$ cat src/rtl/adder_seq_ctrl.sv
// Byte-serial multi-precision add/subtract sequencer.
// It processes one 8-bit slice per clock, LSB first, and uses a start/busy/done handshake.
module adder_seq_ctrl #(
  parameter int NBYTES = 4
) (
  input  logic                  clk,
  input  logic                  rst_n,
  input  logic                  start,
  input  logic                  sub,
  input  logic [8*NBYTES-1:0]   op_a,
  input  logic [8*NBYTES-1:0]   op_b,
  output logic                  busy,
  output logic                  done,
  output logic [8*NBYTES-1:0]   result,
  output logic                  c_out,
  output logic                  overflow
);

  localparam int W  = 8 * NBYTES;
  localparam int IW = $clog2(NBYTES);

  typedef enum logic [1:0] {
    S_IDLE,
    S_RUN,
    S_DONE
  } state_t;

  state_t          r_state;
  logic [W-1:0]    r_a;
  logic [W-1:0]    r_b;
  logic            r_carry;
  logic [IW-1:0]   r_idx;

  logic [8:0]      w_sum;
  logic            w_last;

  // r_b already holds ~op_b for subtract, so one adder serves both operations.
  assign w_sum  = {1'b0, r_a[8*r_idx +: 8]} + {1'b0, r_b[8*r_idx +: 8]} + {8'd0, r_carry};
  assign w_last = (r_idx == IW'(NBYTES - 1));

  // NOTE: state is updated only with non-blocking assignments, so every branch
  // below reads the pre-edge register values regardless of statement order.
  always_ff @(posedge clk or negedge rst_n) begin
    if (!rst_n) begin
      r_state  <= S_IDLE;
      r_a      <= '0;
      r_b      <= '0;
      r_carry  <= 1'b0;
      r_idx    <= '0;
      busy     <= 1'b0;
      done     <= 1'b0;
      result   <= '0;
      c_out    <= 1'b0;
      overflow <= 1'b0;
    end else begin
      case (r_state)
        S_RUN: begin
          result[8*r_idx +: 8] <= w_sum[7:0];
          r_carry              <= w_sum[8];
          if (w_last) begin
            r_idx    <= '0;
            r_state  <= S_DONE;
            busy     <= 1'b0;
            done     <= 1'b1;
            c_out    <= w_sum[8];
            overflow <= (r_a[W-1] == r_b[W-1]) && (w_sum[7] != r_a[W-1]);
          end else begin
            r_idx <= r_idx + IW'(1);
          end
        end
        default: begin
          // IDLE and DONE both accept a new request; DONE lasts one cycle.
          done <= 1'b0;
          if (start) begin
            r_a     <= op_a;
            r_b     <= sub ? ~op_b : op_b;
            r_carry <= sub;
            r_idx   <= '0;
            busy    <= 1'b1;
            r_state <= S_RUN;
          end else begin
            r_state <= S_IDLE;
          end
        end
      endcase
    end
  end

endmodule

$ cat config.mk
export PLATFORM = ihp-sg13g2
export DESIGN_NAME = adder_seq_ctrl
export DESIGN_NICKNAME = d
export VERILOG_FILES = /design/src/rtl/adder_seq_ctrl.sv
export SDC_FILE = /design/constraint.sdc
export NUM_CORES = 1
export LEC_CHECK = 0
export CAP_MARGIN = 20
export CORE_MARGIN = 24
export CORE_UTILIZATION = 50
export DETAILED_ROUTE_END_ITERATION = 7
export DONT_BUFFER_PORTS = 1
export PLACE_DENSITY = 0.67
export SYNTH_ARGS = -nofsm -noshare
export SYNTH_HDL_FRONTEND = slang
export SYNTH_SLANG_ARGS = --single-unit
$ cat constraint.sdc
create_clock -name clk -period 2.4 [get_ports clk]
set_input_delay 0.36 -clock clk [delete_from_list [all_inputs] [get_ports clk]]
set_output_delay 0.36 -clock clk [all_outputs]
set_load 0.02 [all_outputs]
$ cat ihp-sg13g2_excerpts/config.mk
# From ihp-sg13g2/config.mk (excerpt)
# A value set with ?= is a default, which the design's own settings replace.
export DONT_USE_CELLS += \
sg13g2_lgcp_1 \
sg13g2_sighold \
sg13g2_slgcp_1 \
sg13g2_dfrbp_2
export IO_PLACER_V ?= Metal2
export IO_PLACER_H ?= Metal3
export CORE_MARGIN ?= 17.5
export PLACE_DENSITY ?= 0.65
export MIN_ROUTING_LAYER    ?= Metal2
export MAX_ROUTING_LAYER    ?= Metal5
$ cat ihp-sg13g2_excerpts/tech.lef
# From ihp-sg13g2/lef/sg13g2_tech.lef (excerpt)
LAYER Metal2
  TYPE ROUTING ;
  DIRECTION VERTICAL ;
  PITCH 0.48 ;
  WIDTH 0.20 ;
END Metal2
LAYER Metal3
  TYPE ROUTING ;
  DIRECTION HORIZONTAL ;
  PITCH 0.42 ;
  WIDTH 0.20 ;
END Metal3
LAYER Metal4
  TYPE ROUTING ;
  DIRECTION VERTICAL ;
  PITCH 0.48 ;
  WIDTH 0.20 ;
END Metal4
LAYER Metal5
  TYPE ROUTING ;
  DIRECTION HORIZONTAL ;
  PITCH 0.42 ;
  WIDTH 0.20 ;
END Metal5
# From ihp-sg13g2/lef/sg13g2_stdcell.lef (excerpt)
SITE CoreSite
  CLASS CORE ;
  SIZE 0.48 BY 3.78 ;
END CoreSite
$ cat ihp-sg13g2_excerpts/setRC.tcl
# From ihp-sg13g2/setRC.tcl (excerpt)
# kohm/um and pF/um, for estimates until the routed wires are extracted.
set_layer_rc -layer Metal2 -resistance 2.53519E-03 -capacitance 1.69121E-04
set_layer_rc -layer Metal3 -resistance 1.54329E-03 -capacitance 1.82832E-04
set_layer_rc -layer Metal4 -resistance 6.31424E-04 -capacitance 1.66454E-04
set_layer_rc -layer Metal5 -resistance 6.84051E-04 -capacitance 8.57431E-05
set_wire_rc -signal -resistance 2.07259E-03 -capacitance 1.73072E-04
set_wire_rc -clock -resistance 2.48603E-03 -capacitance 1.44812E-04
$ cat ihp-sg13g2_excerpts/cells.lib
/* Parts of the Liberty data used for synthesis and timing (excerpt, values as in the source). It
   holds, for a selection of cell families, the type with the most total area after synthesis (run
   1). Some cells of the worst setup path after synthesis (run 1) are included. Some of that path's
   arcs have their delay table, with only the index points near the path's slews and loads. Of an
   arc's conditions, only those that set its delay on the path are kept. Everything else is left
   out. */
/* ihp-sg13g2/lib/sg13g2_stdcell_typ_1p20V_25C.lib */
library (sg13g2_stdcell_typ_1p20V_25C) {
  delay_model : table_lookup;
  capacitive_load_unit (1,pf);
  leakage_power_unit : "1pW";
  time_unit : "1ns";
  voltage_unit : "1V";
  nom_temperature : 25;
  nom_voltage : 1.2;
  operating_conditions (sg13g2_stdcell_typ_1p20V_25C) {
    process : 1;
    temperature : 25;
    voltage : 1.2;
  }
  lu_table_template (TIMING_DELAY_7x7ds1) {
    variable_1 : input_net_transition;
    variable_2 : total_output_net_capacitance;
  }
  cell (sg13g2_a21o_2) {
    area : 14.5152;
    pin (X) {
      direction : "output";
      function : "((A1*A2)+B1)";
      timing () {
        related_pin : "B1";
        timing_sense : positive_unate;
        timing_type : combinational;
        when : "(A1 * !A2)";
        cell_fall (TIMING_DELAY_7x7ds1) {
          index_1 ("0.0186, 0.0966");
          index_2 ("0.001, 0.0468");
          values ( \
            "0.115742, 0.192986", \
            "0.149941, 0.227516" \
          );
        }
      }
    }
    pin (A1) {
      direction : "input";
      capacitance : 0.00289873;
      rise_capacitance : 0.00286464;
      fall_capacitance : 0.00293283;
    }
    pin (A2) {
      direction : "input";
      capacitance : 0.00289238;
      rise_capacitance : 0.00291945;
      fall_capacitance : 0.00286531;
    }
    pin (B1) {
      direction : "input";
      capacitance : 0.00274853;
      rise_capacitance : 0.00279527;
      fall_capacitance : 0.00270179;
    }
  }
  cell (sg13g2_a221oi_1) {
    area : 14.5152;
    pin (Y) {
      direction : "output";
      function : "!((A1*A2)+(B1*B2)+C1)";
      timing () {
        related_pin : "B1";
        timing_sense : negative_unate;
        timing_type : combinational;
        when : "(A1 * !A2 * B2 * !C1)";
        cell_fall (TIMING_DELAY_7x7ds1) {
          index_1 ("0.0966, 0.174");
          index_2 ("0.001, 0.0234");
          values ( \
            "0.0772352, 0.182867", \
            "0.0973099, 0.22022" \
          );
        }
      }
    }
    pin (A1) {
      direction : "input";
      capacitance : 0.00296655;
      rise_capacitance : 0.00294125;
      fall_capacitance : 0.00299185;
    }
    pin (A2) {
      direction : "input";
      capacitance : 0.00300247;
      rise_capacitance : 0.00305076;
      fall_capacitance : 0.00295419;
    }
    pin (B1) {
      direction : "input";
      capacitance : 0.00292453;
      rise_capacitance : 0.00291621;
      fall_capacitance : 0.00293285;
    }
    pin (B2) {
      direction : "input";
      capacitance : 0.00302059;
      rise_capacitance : 0.00308525;
      fall_capacitance : 0.00295594;
    }
    pin (C1) {
      direction : "input";
      capacitance : 0.0028559;
      rise_capacitance : 0.00293337;
      fall_capacitance : 0.00277843;
    }
  }
  cell (sg13g2_buf_16) {
    area : 45.36;
    pin (X) {
      direction : "output";
      function : "A";
      timing () {
        related_pin : "A";
        timing_sense : positive_unate;
        timing_type : combinational;
        cell_rise (TIMING_DELAY_7x7ds1) {
          index_1 ("0.0966, 0.174, 0.3294");
          index_2 ("0.001, 0.3744");
          values ( \
            "0.09361, 0.168776", \
            "0.118026, 0.195208", \
            "0.153532, 0.234971" \
          );
        }
      }
    }
    pin (A) {
      direction : "input";
      capacitance : 0.0170499;
      rise_capacitance : 0.0173358;
      fall_capacitance : 0.016764;
    }
  }
  cell (sg13g2_dfrbpq_1) {
    area : 48.9888;
    cell_leakage_power : 510.516;
    pin (Q) {
      direction : "output";
      function : "IQ";
      timing () {
        related_pin : "CLK";
        timing_sense : non_unate;
        timing_type : rising_edge;
        cell_rise (TIMING_DELAY_7x7ds1) {
          index_1 ("0.0186, 0.0966, 0.174");
          index_2 ("0.0234, 0.039");
          values ( \
            "0.221556, 0.264872", \
            "0.259702, 0.303134", \
            "0.28525, 0.328671" \
          );
        }
      }
    }
    pin (CLK) {
      direction : "input";
      capacitance : 0.00276968;
      rise_capacitance : 0.00296935;
      fall_capacitance : 0.00253673;
    }
    pin (D) {
      direction : "input";
      capacitance : 0.00141962;
      rise_capacitance : 0.00140953;
      fall_capacitance : 0.00142972;
    }
    pin (RESET_B) {
      direction : "input";
      capacitance : 0.00508666;
      rise_capacitance : 0.00509659;
      fall_capacitance : 0.00507838;
    }
    ff (IQ,IQN) {
      clear : "RESET_B'";
      clocked_on : "CLK";
      next_state : "D";
    }
  }
  cell (sg13g2_mux2_1) {
    area : 18.144;
    cell_leakage_power : 246.339;
    pin (X) {
      direction : "output";
      function : "(!S*A0)+(S*A1)";
      timing () {
        related_pin : "A0";
        timing_sense : positive_unate;
        timing_type : combinational;
        cell_fall (TIMING_DELAY_7x7ds1) {
          index_1 ("0.0186, 0.0966");
          index_2 ("0.001, 0.0234, 0.039");
          values ( \
            "0.0971854, 0.171616, 0.209093", \
            "0.128783, 0.204304, 0.241968" \
          );
        }
      }
    }
    pin (A0) {
      direction : "input";
      capacitance : 0.00278055;
      rise_capacitance : 0.00282301;
      fall_capacitance : 0.00273808;
    }
    pin (A1) {
      direction : "input";
      capacitance : 0.00288461;
      rise_capacitance : 0.0029269;
      fall_capacitance : 0.00284232;
    }
    pin (S) {
      direction : "input";
      capacitance : 0.00505031;
      rise_capacitance : 0.00509659;
      fall_capacitance : 0.00500403;
    }
  }
  cell (sg13g2_mux4_1) {
    area : 38.1024;
    pin (X) {
      direction : "output";
      function : "(A0*(!S0*!S1))+(A1*(S0*!S1))+(A2*(!S0*S1))+(A3*(S0*S1))";
      timing () {
        related_pin : "S0";
        timing_sense : negative_unate;
        timing_type : combinational;
        when : "(A2 * !A3 * S1)";
        cell_fall (TIMING_DELAY_7x7ds1) {
          index_1 ("0.0186, 0.0966");
          index_2 ("0.001, 0.0234, 0.039");
          values ( \
            "0.194835, 0.275779, 0.316005", \
            "0.234428, 0.315231, 0.355565" \
          );
        }
      }
    }
    pin (A0) {
      direction : "input";
      capacitance : 0.0027824;
      rise_capacitance : 0.00282588;
      fall_capacitance : 0.00273892;
    }
    pin (A1) {
      direction : "input";
      capacitance : 0.00275974;
      rise_capacitance : 0.00280055;
      fall_capacitance : 0.00271894;
    }
    pin (A2) {
      direction : "input";
      capacitance : 0.00278105;
      rise_capacitance : 0.0028228;
      fall_capacitance : 0.0027393;
    }
    pin (A3) {
      direction : "input";
      capacitance : 0.00284281;
      rise_capacitance : 0.00288339;
      fall_capacitance : 0.00280222;
    }
    pin (S0) {
      direction : "input";
      capacitance : 0.00824878;
      rise_capacitance : 0.00983066;
      fall_capacitance : 0.0066669;
    }
    pin (S1) {
      direction : "input";
      capacitance : 0.00501805;
      rise_capacitance : 0.0050733;
      fall_capacitance : 0.0049628;
    }
  }
  cell (sg13g2_nand2_1) {
    area : 7.2576;
    cell_leakage_power : 81.2456;
    pin (Y) {
      direction : "output";
      function : "!(A*B)";
    }
    pin (A) {
      direction : "input";
      capacitance : 0.00288593;
      rise_capacitance : 0.00292764;
      fall_capacitance : 0.00284422;
    }
    pin (B) {
      direction : "input";
      capacitance : 0.00297812;
      rise_capacitance : 0.00309603;
      fall_capacitance : 0.0028602;
    }
  }
  cell (sg13g2_o21ai_1) {
    area : 9.072;
    cell_leakage_power : 126.64;
    pin (Y) {
      direction : "output";
      function : "!((A1+A2)*B1)";
      timing () {
        related_pin : "A2";
        timing_sense : negative_unate;
        timing_type : combinational;
        cell_rise (TIMING_DELAY_7x7ds1) {
          index_1 ("0.0186, 0.0966, 0.174");
          index_2 ("0.001, 0.0234");
          values ( \
            "0.0584838, 0.216364", \
            "0.0878974, 0.251992", \
            "0.108542, 0.286795" \
          );
        }
      }
    }
    pin (A1) {
      direction : "input";
      capacitance : 0.00337155;
      rise_capacitance : 0.00346418;
      fall_capacitance : 0.00327892;
    }
    pin (A2) {
      direction : "input";
      capacitance : 0.0033406;
      rise_capacitance : 0.00352754;
      fall_capacitance : 0.00315366;
    }
    pin (B1) {
      direction : "input";
      capacitance : 0.00320963;
      rise_capacitance : 0.00329962;
      fall_capacitance : 0.00311964;
    }
  }
  cell (sg13g2_xnor2_1) {
    area : 14.5152;
    cell_leakage_power : 194.767;
    pin (Y) {
      direction : "output";
      function : "!(A^B)";
    }
    pin (A) {
      direction : "input";
      capacitance : 0.00562179;
      rise_capacitance : 0.00565498;
      fall_capacitance : 0.0055886;
    }
    pin (B) {
      direction : "input";
      capacitance : 0.00508831;
      rise_capacitance : 0.00510961;
      fall_capacitance : 0.00506701;
    }
  }
}
# == After elaboration in Yosys (flattened, before gate mapping) ==
# Cells that the tools add are included.
# totals
reg_bits,105
inputBits,68
out_inout_bits,36
elab_cells,45
# classes
n_addsub,4
eq_ne,5
shifts,4
n_mux,15
n_bitwise,2
reduce_logical,5
# op_table
op,count
variable part select 32 x 6 -> 8 bit,2
negation 5 -> 34 bit,1
"variable shift 8 x 34 -> 32 bit, first input constant",1
variable part select 8 x 34 -> 32 bit,1
bitwise mux 32 bit,1
2-to-1 mux 32 bit,1
inverter 32 bit,1
2-to-1 mux 2 bit,5
adder 8 x 8 -> 9 bit,1
adder 9 x 1 -> 9 bit,1
2-to-1 mux 1 bit,8
AND reduction 2 bit,3
"adder 2 x 1 -> 2 bit, second input constant",1
"equality test 2 x 1 -> 1 bit, second input constant",1
"equality test 2 bit, second input constant",1
"inequality test 2 bit, second input constant",1
nonzero test 2 bit,1
equality test 1 bit,1
logical AND 1 bit,1
inequality test 1 bit,1
inverter 1 bit,1

# == Longest topological paths before layout ==
# Gate-level depths: netlist (run 1).
# logic_depth
ltp_word,5
mapped_depth,11
depth_no_buf,7

# == Least setup slack after synthesis (run 1) ==
# No wires, ideal clock.
# synth_path
kind,register to register
from,register r_idx[0]
to,register result[7]
arrival_time_ns,1.443
slack_ns,0.834
stages_incl_launch_ff,9
n_path_buf,1
path_cell_list,dfrbpq_1 -> buf_16 -> mux4_1 -> o21ai_1 -> a221oi_1 -> o21ai_1 -> o21ai_1 -> a21o_2 -> mux2_1
# synth_via
elab_chain_cells,5
word_cells_on_any_way,8
# synth_rtl
item,line_no,text
from (decl),32,logic [IW-1:0] r_idx;
from (signal assigned),68,r_idx <= r_idx + IW'(1);
variable part select 32 x 6 -> 8 bit,38,"assign w_sum = {1'b0, r_a[8*r_idx +: 8]} + {1'b0, r_b[8*r_idx +: 8]} + {8'd0, r_carry};"
adder 8 x 8 -> 9 bit,38,
adder 9 x 1 -> 9 bit,38,
variable part select 8 x 34 -> 32 bit,58,result[8*r_idx +: 8] <= w_sum[7:0];
bitwise mux 32 bit (*),58,
"to (signal, indexed assignment)",58,
to (decl),14,"output logic [8*NBYTES-1:0] result,"
# Every way passes the cells marked *; elsewhere a longest branch is shown, timed or not.
# A chain may end at the register's enable or synchronous reset.

# == Worst setup path in the final report (run 1) ==
# layout_path
from,register r_idx[0]
to,register overflow
# layout_via
elab_chain_cells,5
word_cells_on_any_way,8
# layout_rtl
item,line_no,text
variable part select 32 x 6 -> 8 bit,38,
adder 8 x 8 -> 9 bit,38,
adder 9 x 1 -> 9 bit,38,
inequality test 1 bit,66,overflow <= (r_a[W-1] == r_b[W-1]) && (w_sum[7] != r_a[W-1]);
logical AND 1 bit,66,
to (signal assigned),66,
to (decl),16,output logic overflow
# Parallel ways exist; a longest one is shown, timed or not.

# == Use of the excerpt's cells after synthesis (run 1) ==
# synth_cell_usage
lib_cell,count,area_um2
dfrbpq_1,104,5094.8
mux2_1,60,1088.6
xnor2_1,44,638.7
mux4_1,16,609.6
o21ai_1,47,426.4
nand2_1,44,319.3
buf_16,1,45.4
a221oi_1,2,29.0
a21o_2,1,14.5
types not in the excerpt (18),83,729.3
total,402,8995.7

# == Slew, load and delay along the worst setup path after synthesis (run 1) ==
# No wires, ideal clock.
# synth_launch
kind,register to register
launch_clock_arrival_ns,0.0000
# synth_arcs
lib_cell,pins,edges,input_slew_ns,fanout,load_pF,cell_delay_ns
dfrbpq_1,CLK->Q,rise->rise,0.0000,2,0.0272,0.2229
buf_16,A->X,rise->rise,0.1182,10,0.0674,0.1139
mux4_1,S0->X,rise->fall,0.0348,4,0.0140,0.2502
o21ai_1,A2->Y,fall->rise,0.0722,3,0.0090,0.1366
a221oi_1,B1->Y,rise->fall,0.1293,3,0.0088,0.1251
o21ai_1,A2->Y,fall->rise,0.1043,4,0.0154,0.1967
o21ai_1,A1->Y,rise->fall,0.1913,2,0.0077,0.1280
a21o_2,B1->X,fall->fall,0.0831,4,0.0113,0.1614
mux2_1,A0->X,fall->fall,0.0434,1,0.0014,0.1087
# synth_capture
arrival_time_ns,1.4434
required_ns,2.2779
slack_ns,0.8345

==> results of run 1 <==
worst paths after layout:
check / slack [ps] / from / to
setup / recovery: 460 / r_idx[0] / overflow
hold / removal: 130 / rst_n / r_a[4]
setup reg to reg: 460 / r_idx[0] / overflow
hold reg to reg: 290 / r_b[12] / r_b[12]
max in group asynchronous: 2210 / rst_n / result[27]
min in group clk: 140 / op_a[10] / r_a[10]
worst reg2reg max path, stage delays in order, from the launching register on:
cell and delay (ps):
dfrbpq_1 300, buf_1 270, mux4_1 190, a22oi_1 120
a221oi_1 280, o21ai_1 200, o21ai_1 170, mux2_1 190
a21o_1 100
cell usage in the layout, fill, tap and decap left out, drive strengths merged, types with 4 or more instances in the layout:
| master | instances |
|---|---|
| inv | 14 |
| nand2 | 44 |
| dfrbpq | 104 |
| o21ai | 47 |
| mux4 | 16 |
| a21oi | 13 |
| xnor2 | 44 |
| a21o | 4 |
| mux2 | 60 |
| nor2 | 12 |
| buf | 44 |
per-stage QoR:
stage | instances | util
floorplan | 402 | -
global placement | 402 | 0.519
detailed placement | 402 | 0.519
CTS | 427 | 0.544
global route | 427 | 0.544
finish | 427 | 0.544
layer usage:
layer   part of all wire  vias up  track usage
Metal2              0.50     1363        0.149
Metal5           0.00071        -            0
Metal3              0.49       23        0.111
Metal1                 -     1536            -
Metal4            0.0064        2            0
sequential cells by signal, indices dropped and copies added, names as in the netlist:
name,flops
r_idx,2
busy,1
result,32
r_carry,1
c_out,1
done,1
r_a,32
overflow,1
r_b,32
r_state,1
synth_stat cells, drive strengths merged:
cell type	n
nor3	3
xnor2	44
dfrbpq	104
mux4	16
nand2	44
and2	2
a22oi	2
o21ai	47
mux2	60
and3	2
nor2	12
a221oi	2
inv	6
nand3	3
a21o	4
nand3b	1
nor2b	2
buf	27
a21oi	13
nand2b	3
or2	3
xor2	2
layout make-up:
type,instances,area share
multi-input combinational,265,0.385
sequential,104,0.544
inverter,6,0.00349
clock inverter,8,0.00465
clock buffer,17,0.0418
timing repair buffer,27,0.0213
logic make-up after synthesis:
kind of cell	synth area share
DFF	0.566
muxes	0.189
and+or+nand+nor	0.0656
AOI/OAI and AO/OA	0.0720
xor gates and xnor gates	0.0742
buffers and inverters	0.0331
==> summary.txt, run 1 <==
Die
  – Die ar.: 33200 µm²
  – Placeable core area: ~17000 µm²
  – Well-Tap Cells: 0
  – Starting Density: 0.523
  – X dimension of the die: about 180 µm
  – Num ports: 104
  – Die H: 182 µm
  – Row count: 34

Global route
  – Number of global-route vias before repair: 3163
  – Initial antenna violation count: 0
  – Total Routing Usage GR: 0.0640
  – Total global routing overflow: 0
  – Wire length of the first global-routing pass: 23300 µm
  – Largest net degree at the start of global routing: 105

Setup path
  – CP most frequent cell: o21ai_1
  – Crit path arrival time: around 2200 ps
  – Data required, critical path: 2630 ps
  – Critical path depth in cells: 8
  – Critical path type: flop to flop
  – CP delay by family, top: compound AO/OA/AOI/OAI gates
  – Biggest fanout along the worst timing path: 7
  – Worst r2r path cells: 8
  – Worst path buffer plus inverter count: 1
  – Crit end category: flop
  – Worst path max stage delay: 300 ps
  – Slowest cell on the critical path: dfrbpq_1
  – Nature of the critical path startpoint: flop
  – Critical path, cell by cell: buf_1 > mux4_1 > a22oi_1 > a221oi_1 > o21ai_1 > o21ai_1 > mux2_1 > a21o_1

Flow run
  – Number of violations of the max-capacitance limit: 0

Detailed routing
  – Routed vias: 2924
  – Count of nets left with antenna violations after detail routing: 0
  – Metal3 wirelength from detailed routing: 7620 µm
  – Avg Vias per Cell: roughly 7
  – Routed Metal4 length: 99 µm
  – WL final: 15400 µm
  – Post-route Metal2 wirelength: 7710 µm
  – Starting DRT DRC Count: 186
  – Routed WL per cell: ~36 µm
  – Detailed Routing Iterations Pass 1: 4
  – Remaining DRCs: 0

Clock tree
  – H-tree levels: 4
  – CTS resizes: 0
  – Clock sink count: approximately 100
  – Setup repair bufs after CTS: 0
  – Clk Latency, worst-skew pair: 340 ps
  – Maximum buffer depth of the clock tree: 2
  – Number of buffers created by CTS: 17
  – Post-CTS clock slew at the launch and capture registers of the worst setup and hold paths: 40 ps
  – TritonCTS clock tree: built
  – Master cell of the clock root buffer: buf_4
  – Hold buffer count at CTS: 0

Synthesis
  – Area share of the largest cell type after synthesis: 0.566
  – Number of synthesized register bits: between 100 and 150
  – Yosys cell types: 27
  – Mean instance size in the synthesized netlist: 22.4 µm²
  – Share of synthesized area occupied by flip-flops and latches: 0.566
  – Top post-synthesis cells by area: dfrbpq_1, mux2_1, xnor2_1
  – Leading area contributor after synthesis: dfrbpq_1
  – Number of standard cells after synthesis: 402
  – Area of the mapped netlist: 9000 µm²
  – Ys Warns: 1
  – Synthesized netlist net count: 470

STA
  – Period utilization: 0.809
  – Summed negative setup slack over all endpoints: 0 ps
  – Setup violations, final: 0
  – RSZ-0062 raised after global routing: no
  – Max-fanout violation count: 1
  – Number of max-slew violations in the final report: 0
  – Worst slew pin tran: 271 ps
  – Normalized max-slew margin: 0.892
  – Worst path setup slack after routing: 459 ps
  – Worst Hold Slack: ~130 ps
  – Clock tree skew after final layout: 5.41 ps
  – Fin crit period: 1940 ps
  – Fmax: 515 MHz
  – Endpoints failing hold: 0

Placed design
  – Worst setup slack after placement: roughly 490 ps
  – Input/output buffers: 0
  – Placed wire-length estimate after detailed placement: 12000 µm
  – Cell area after placement: about 9000 µm²
  – Placer's final routability congestion estimate: 0.536

Layout
  – Area overhead of the layout relative to synthesis: 4.11%
  – Number of filler cells placed in the layout: 861
  – Share of final-layout standard cells stronger than drive strength 1: 0.0468
  – Multi-input combinational cell area: 3600 µm²
  – Flip-flop and latch area: 5090 µm²
  – Final #Nets: approximately 490
  – Antenna diode instance count: 0
  – Final design instance area without fill: ~9400 µm²

Min path
  – Classification of the worst-slack hold path: input port to asynchronous set/reset pin

Run status
  – Violated checks: max-fanout violations
  – Outcome: finished, violations left
Power of run 1 is not shown: default switching activity piles up to over one toggle a cycle in this logic, so the estimate is an artifact.
==> inputs of run 2 (changes only) <==
- clock period: 2.4 -> 1.9 ns (I/O delays scaled with it)
==> run 2 against run 1 <==
Effect of this change:
- the run still ends with max-fanout violations unresolved
- sequential share of layout area fell by 0.52 points
- fmax is 10% higher
- sequential cell count unchanged
==> summary.txt, run 2 (same netlist as run 1, synthesis figures left out) <==
Layout
  – Most common cell after layout, fill and taps aside: dfrbpq_1
  – Final design instance area without fill: 9460 µm² (+0.97%)
  – Core utilization of the finished layout: 0.549 (+0.00527)
  – Area overhead of the layout relative to synthesis: 5.12%
  – Biggest regs: r_a x32, r_b x32, result x32
  – Multi-input combinational cell area: 3600 µm² (unchanged)
  – Antenna diode instance count: 0 (unchanged)
  – Final #Nets: 495 (+1.2%)
  – Number of filler cells placed in the layout: 884 (+2.7%)
  – Flip-flop and latch area: 5090 µm² (unchanged)
  – Share of final-layout standard cells stronger than drive strength 1: 0.0693 (+0.0224)
  – Top library cells by usage in the layout, fill and taps aside: dfrbpq_1, mux2_1, o21ai_1

Placed design
  – Input/output buffers: 0 (unchanged)
  – Worst setup slack after placement: 54.8 ps (-432 ps)
  – Placed wire-length estimate after detailed placement: 12500 µm (+3.7%)
  – Cell area after placement: 9000 µm² (+0.81%)
  – Placer's final routability congestion estimate: 0.536 (+0.13%)

Clock tree
  – TritonCTS clock tree: built
  – H-tree levels: 4 (unchanged)
  – Master cell of the clock root buffer: buf_4
  – Hold buffer count at CTS: 0 (unchanged)
  – Maximum buffer depth of the clock tree: 2 (unchanged)
  – Post-CTS clock slew at the launch and capture registers of the worst setup and hold paths: 40 ps (about the same)
  – Number of buffers created by CTS: 17 (unchanged)
  – Clk Latency, worst-skew pair: 340 ps (about the same)
  – Clock sink count: 104 (unchanged)

Global route
  – Total global routing overflow: 0 (unchanged)
  – Initial antenna violation count: 0 (unchanged)
  – Largest net degree at the start of global routing: 105 (unchanged)
  – Number of global-route vias before repair: 3100 (-2.0%)
  – Wire length of the first global-routing pass: 23500 µm (+1.1%)
  – Total Routing Usage GR: 0.0652 (+0.00120)

Die
  – Die H: 182 µm (unchanged)
  – Row count: 34 (unchanged)
  – Num ports: 104 (unchanged)
  – X dimension of the die: 182 µm (unchanged)
  – Starting Density: 0.523 (unchanged)
  – Well-Tap Cells: 0 (unchanged)
  – Placeable core area: 17200 µm² (unchanged)
  – Die ar.: 33200 µm² (unchanged)

Setup path
  – Worst R2R Start: r_idx[0]
  – Biggest fanout along the worst timing path: 8 (+1)
  – Crit path arrival time: 1990 ps (-180 ps)
  – Data required, critical path: 2130 ps (-500 ps)
  – Nature of the critical path startpoint: flop
  – Start point of the critical path: r_idx[0]
  – Critical path type: flop to flop
  – Crit end category: flop

STA
  – Fmax: 567 MHz (+10%)
  – Number of max-slew violations in the final report: 0 (unchanged)
  – Endpoints failing hold: 0 (unchanged)
  – Period utilization: 0.929 (+0.120)
  – Fin crit period: 1760 ps (-176 ps)
  – Worst path setup slack after routing: 135 ps (-324 ps)
  – Normalized max-slew margin: 0.881 (-0.0108)
  – Worst slew pin tran: 299 ps (+27.2 ps)
  – Summed negative setup slack over all endpoints: 0 ps (unchanged)
  – Clock tree skew after final layout: 3.74 ps (-1.66 ps)
  – Setup violations, final: 0 (unchanged)
  – Max-fanout violation count: 1 (unchanged)
  – RSZ-0062 raised after global routing: no

Detailed routing
  – WL final: 15800 µm (+2.0%)
  – Post-route Metal2 wirelength: 7990 µm (+3.7%)
  – Routed vias: 2892 (-1.1%)
  – Routed Metal4 length: 149 µm (+51%)
  – Detailed Routing Iterations Pass 1: 4 (unchanged)
  – Count of nets left with antenna violations after detail routing: 0 (unchanged)
  – Starting DRT DRC Count: 184 (-1.1%)
  – Routed WL per cell: 36.4 µm (+0.61%)
  – Metal3 wirelength from detailed routing: 7610 µm (-0.12%)
  – Remaining DRCs: 0 (unchanged)
  – Avg Vias per Cell: 6.68 (-2.5%)

Min path
  – Classification of the worst-slack hold path: input port to asynchronous set/reset pin

Run status
  – Violated checks: max-fanout violations
  – Outcome: finished, violations left

Flow run
  – Number of violations of the max-capacitance limit: 0 (unchanged)
==> run 2: cell count changes in the layout (fill, tap and decap cells not counted), sizes merged <==
cell / delta
buf: +6
==> run 2: worst max-delay path, stage by stage (launching register included) <==
cell	delay (ps)
dfrbpq_1	370
buf_8	160
mux4_1	140
a22oi_1	110
a221oi_1	230
o21ai_1	110
buf_2	110
o21ai_1	140
mux2_1	190
a21o_1	100
==> run 2: cell type report <==
class                           count  share of cell area
Multi-Input combinational cell    265               0.381
Clock inverter                      8             0.00460
Inverter                            6             0.00345
Clock buffer                       17              0.0414
Timing Repair Buffer               33              0.0307
Sequential cell                   104               0.539
==> run 2: what timing repair did <==
action,4_1_cts,5_1_grt
endpoints found under the setup margin,0,12
setup buffers,0,2
gates resized for setup,0,1
==> run 2: metrics by stage <==
step / std cells / hold slack (ps)
final: 433 / 50.6
after global routing: 433 / 26.6
after CTS: 431 / 51.8
after detailed placement: 406 / 278
after global placement: 406 / 274
after floorplan: 402 / 262
==> run 2: metal layers <==
| layer | vias to the layer above | track usage | part of all wire |
|---|---|---|---|
| Metal1 | 1552 | - | - |
| Metal2 | 1321 | 0.154 | 0.51 |
| Metal4 | 0 | 0.000670 | 0.0095 |
| Metal3 | 19 | 0.110 | 0.48 |
| Metal5 | - | 0 | 0 |
==> run 2: path summary, 6_finish.rpt <==
check,cells after the start,slack [ps],to
worst max-delay path,9,140,overflow
worst min-delay path,0,50,r_a[4]
worst max register to register,9,140,overflow
worst min register to register,2,290,r_b[5]
max in group asynchronous,0,1790,result[15]
min in group clk,1,70,r_a[5]
Power of run 2 is left out for the same reason.
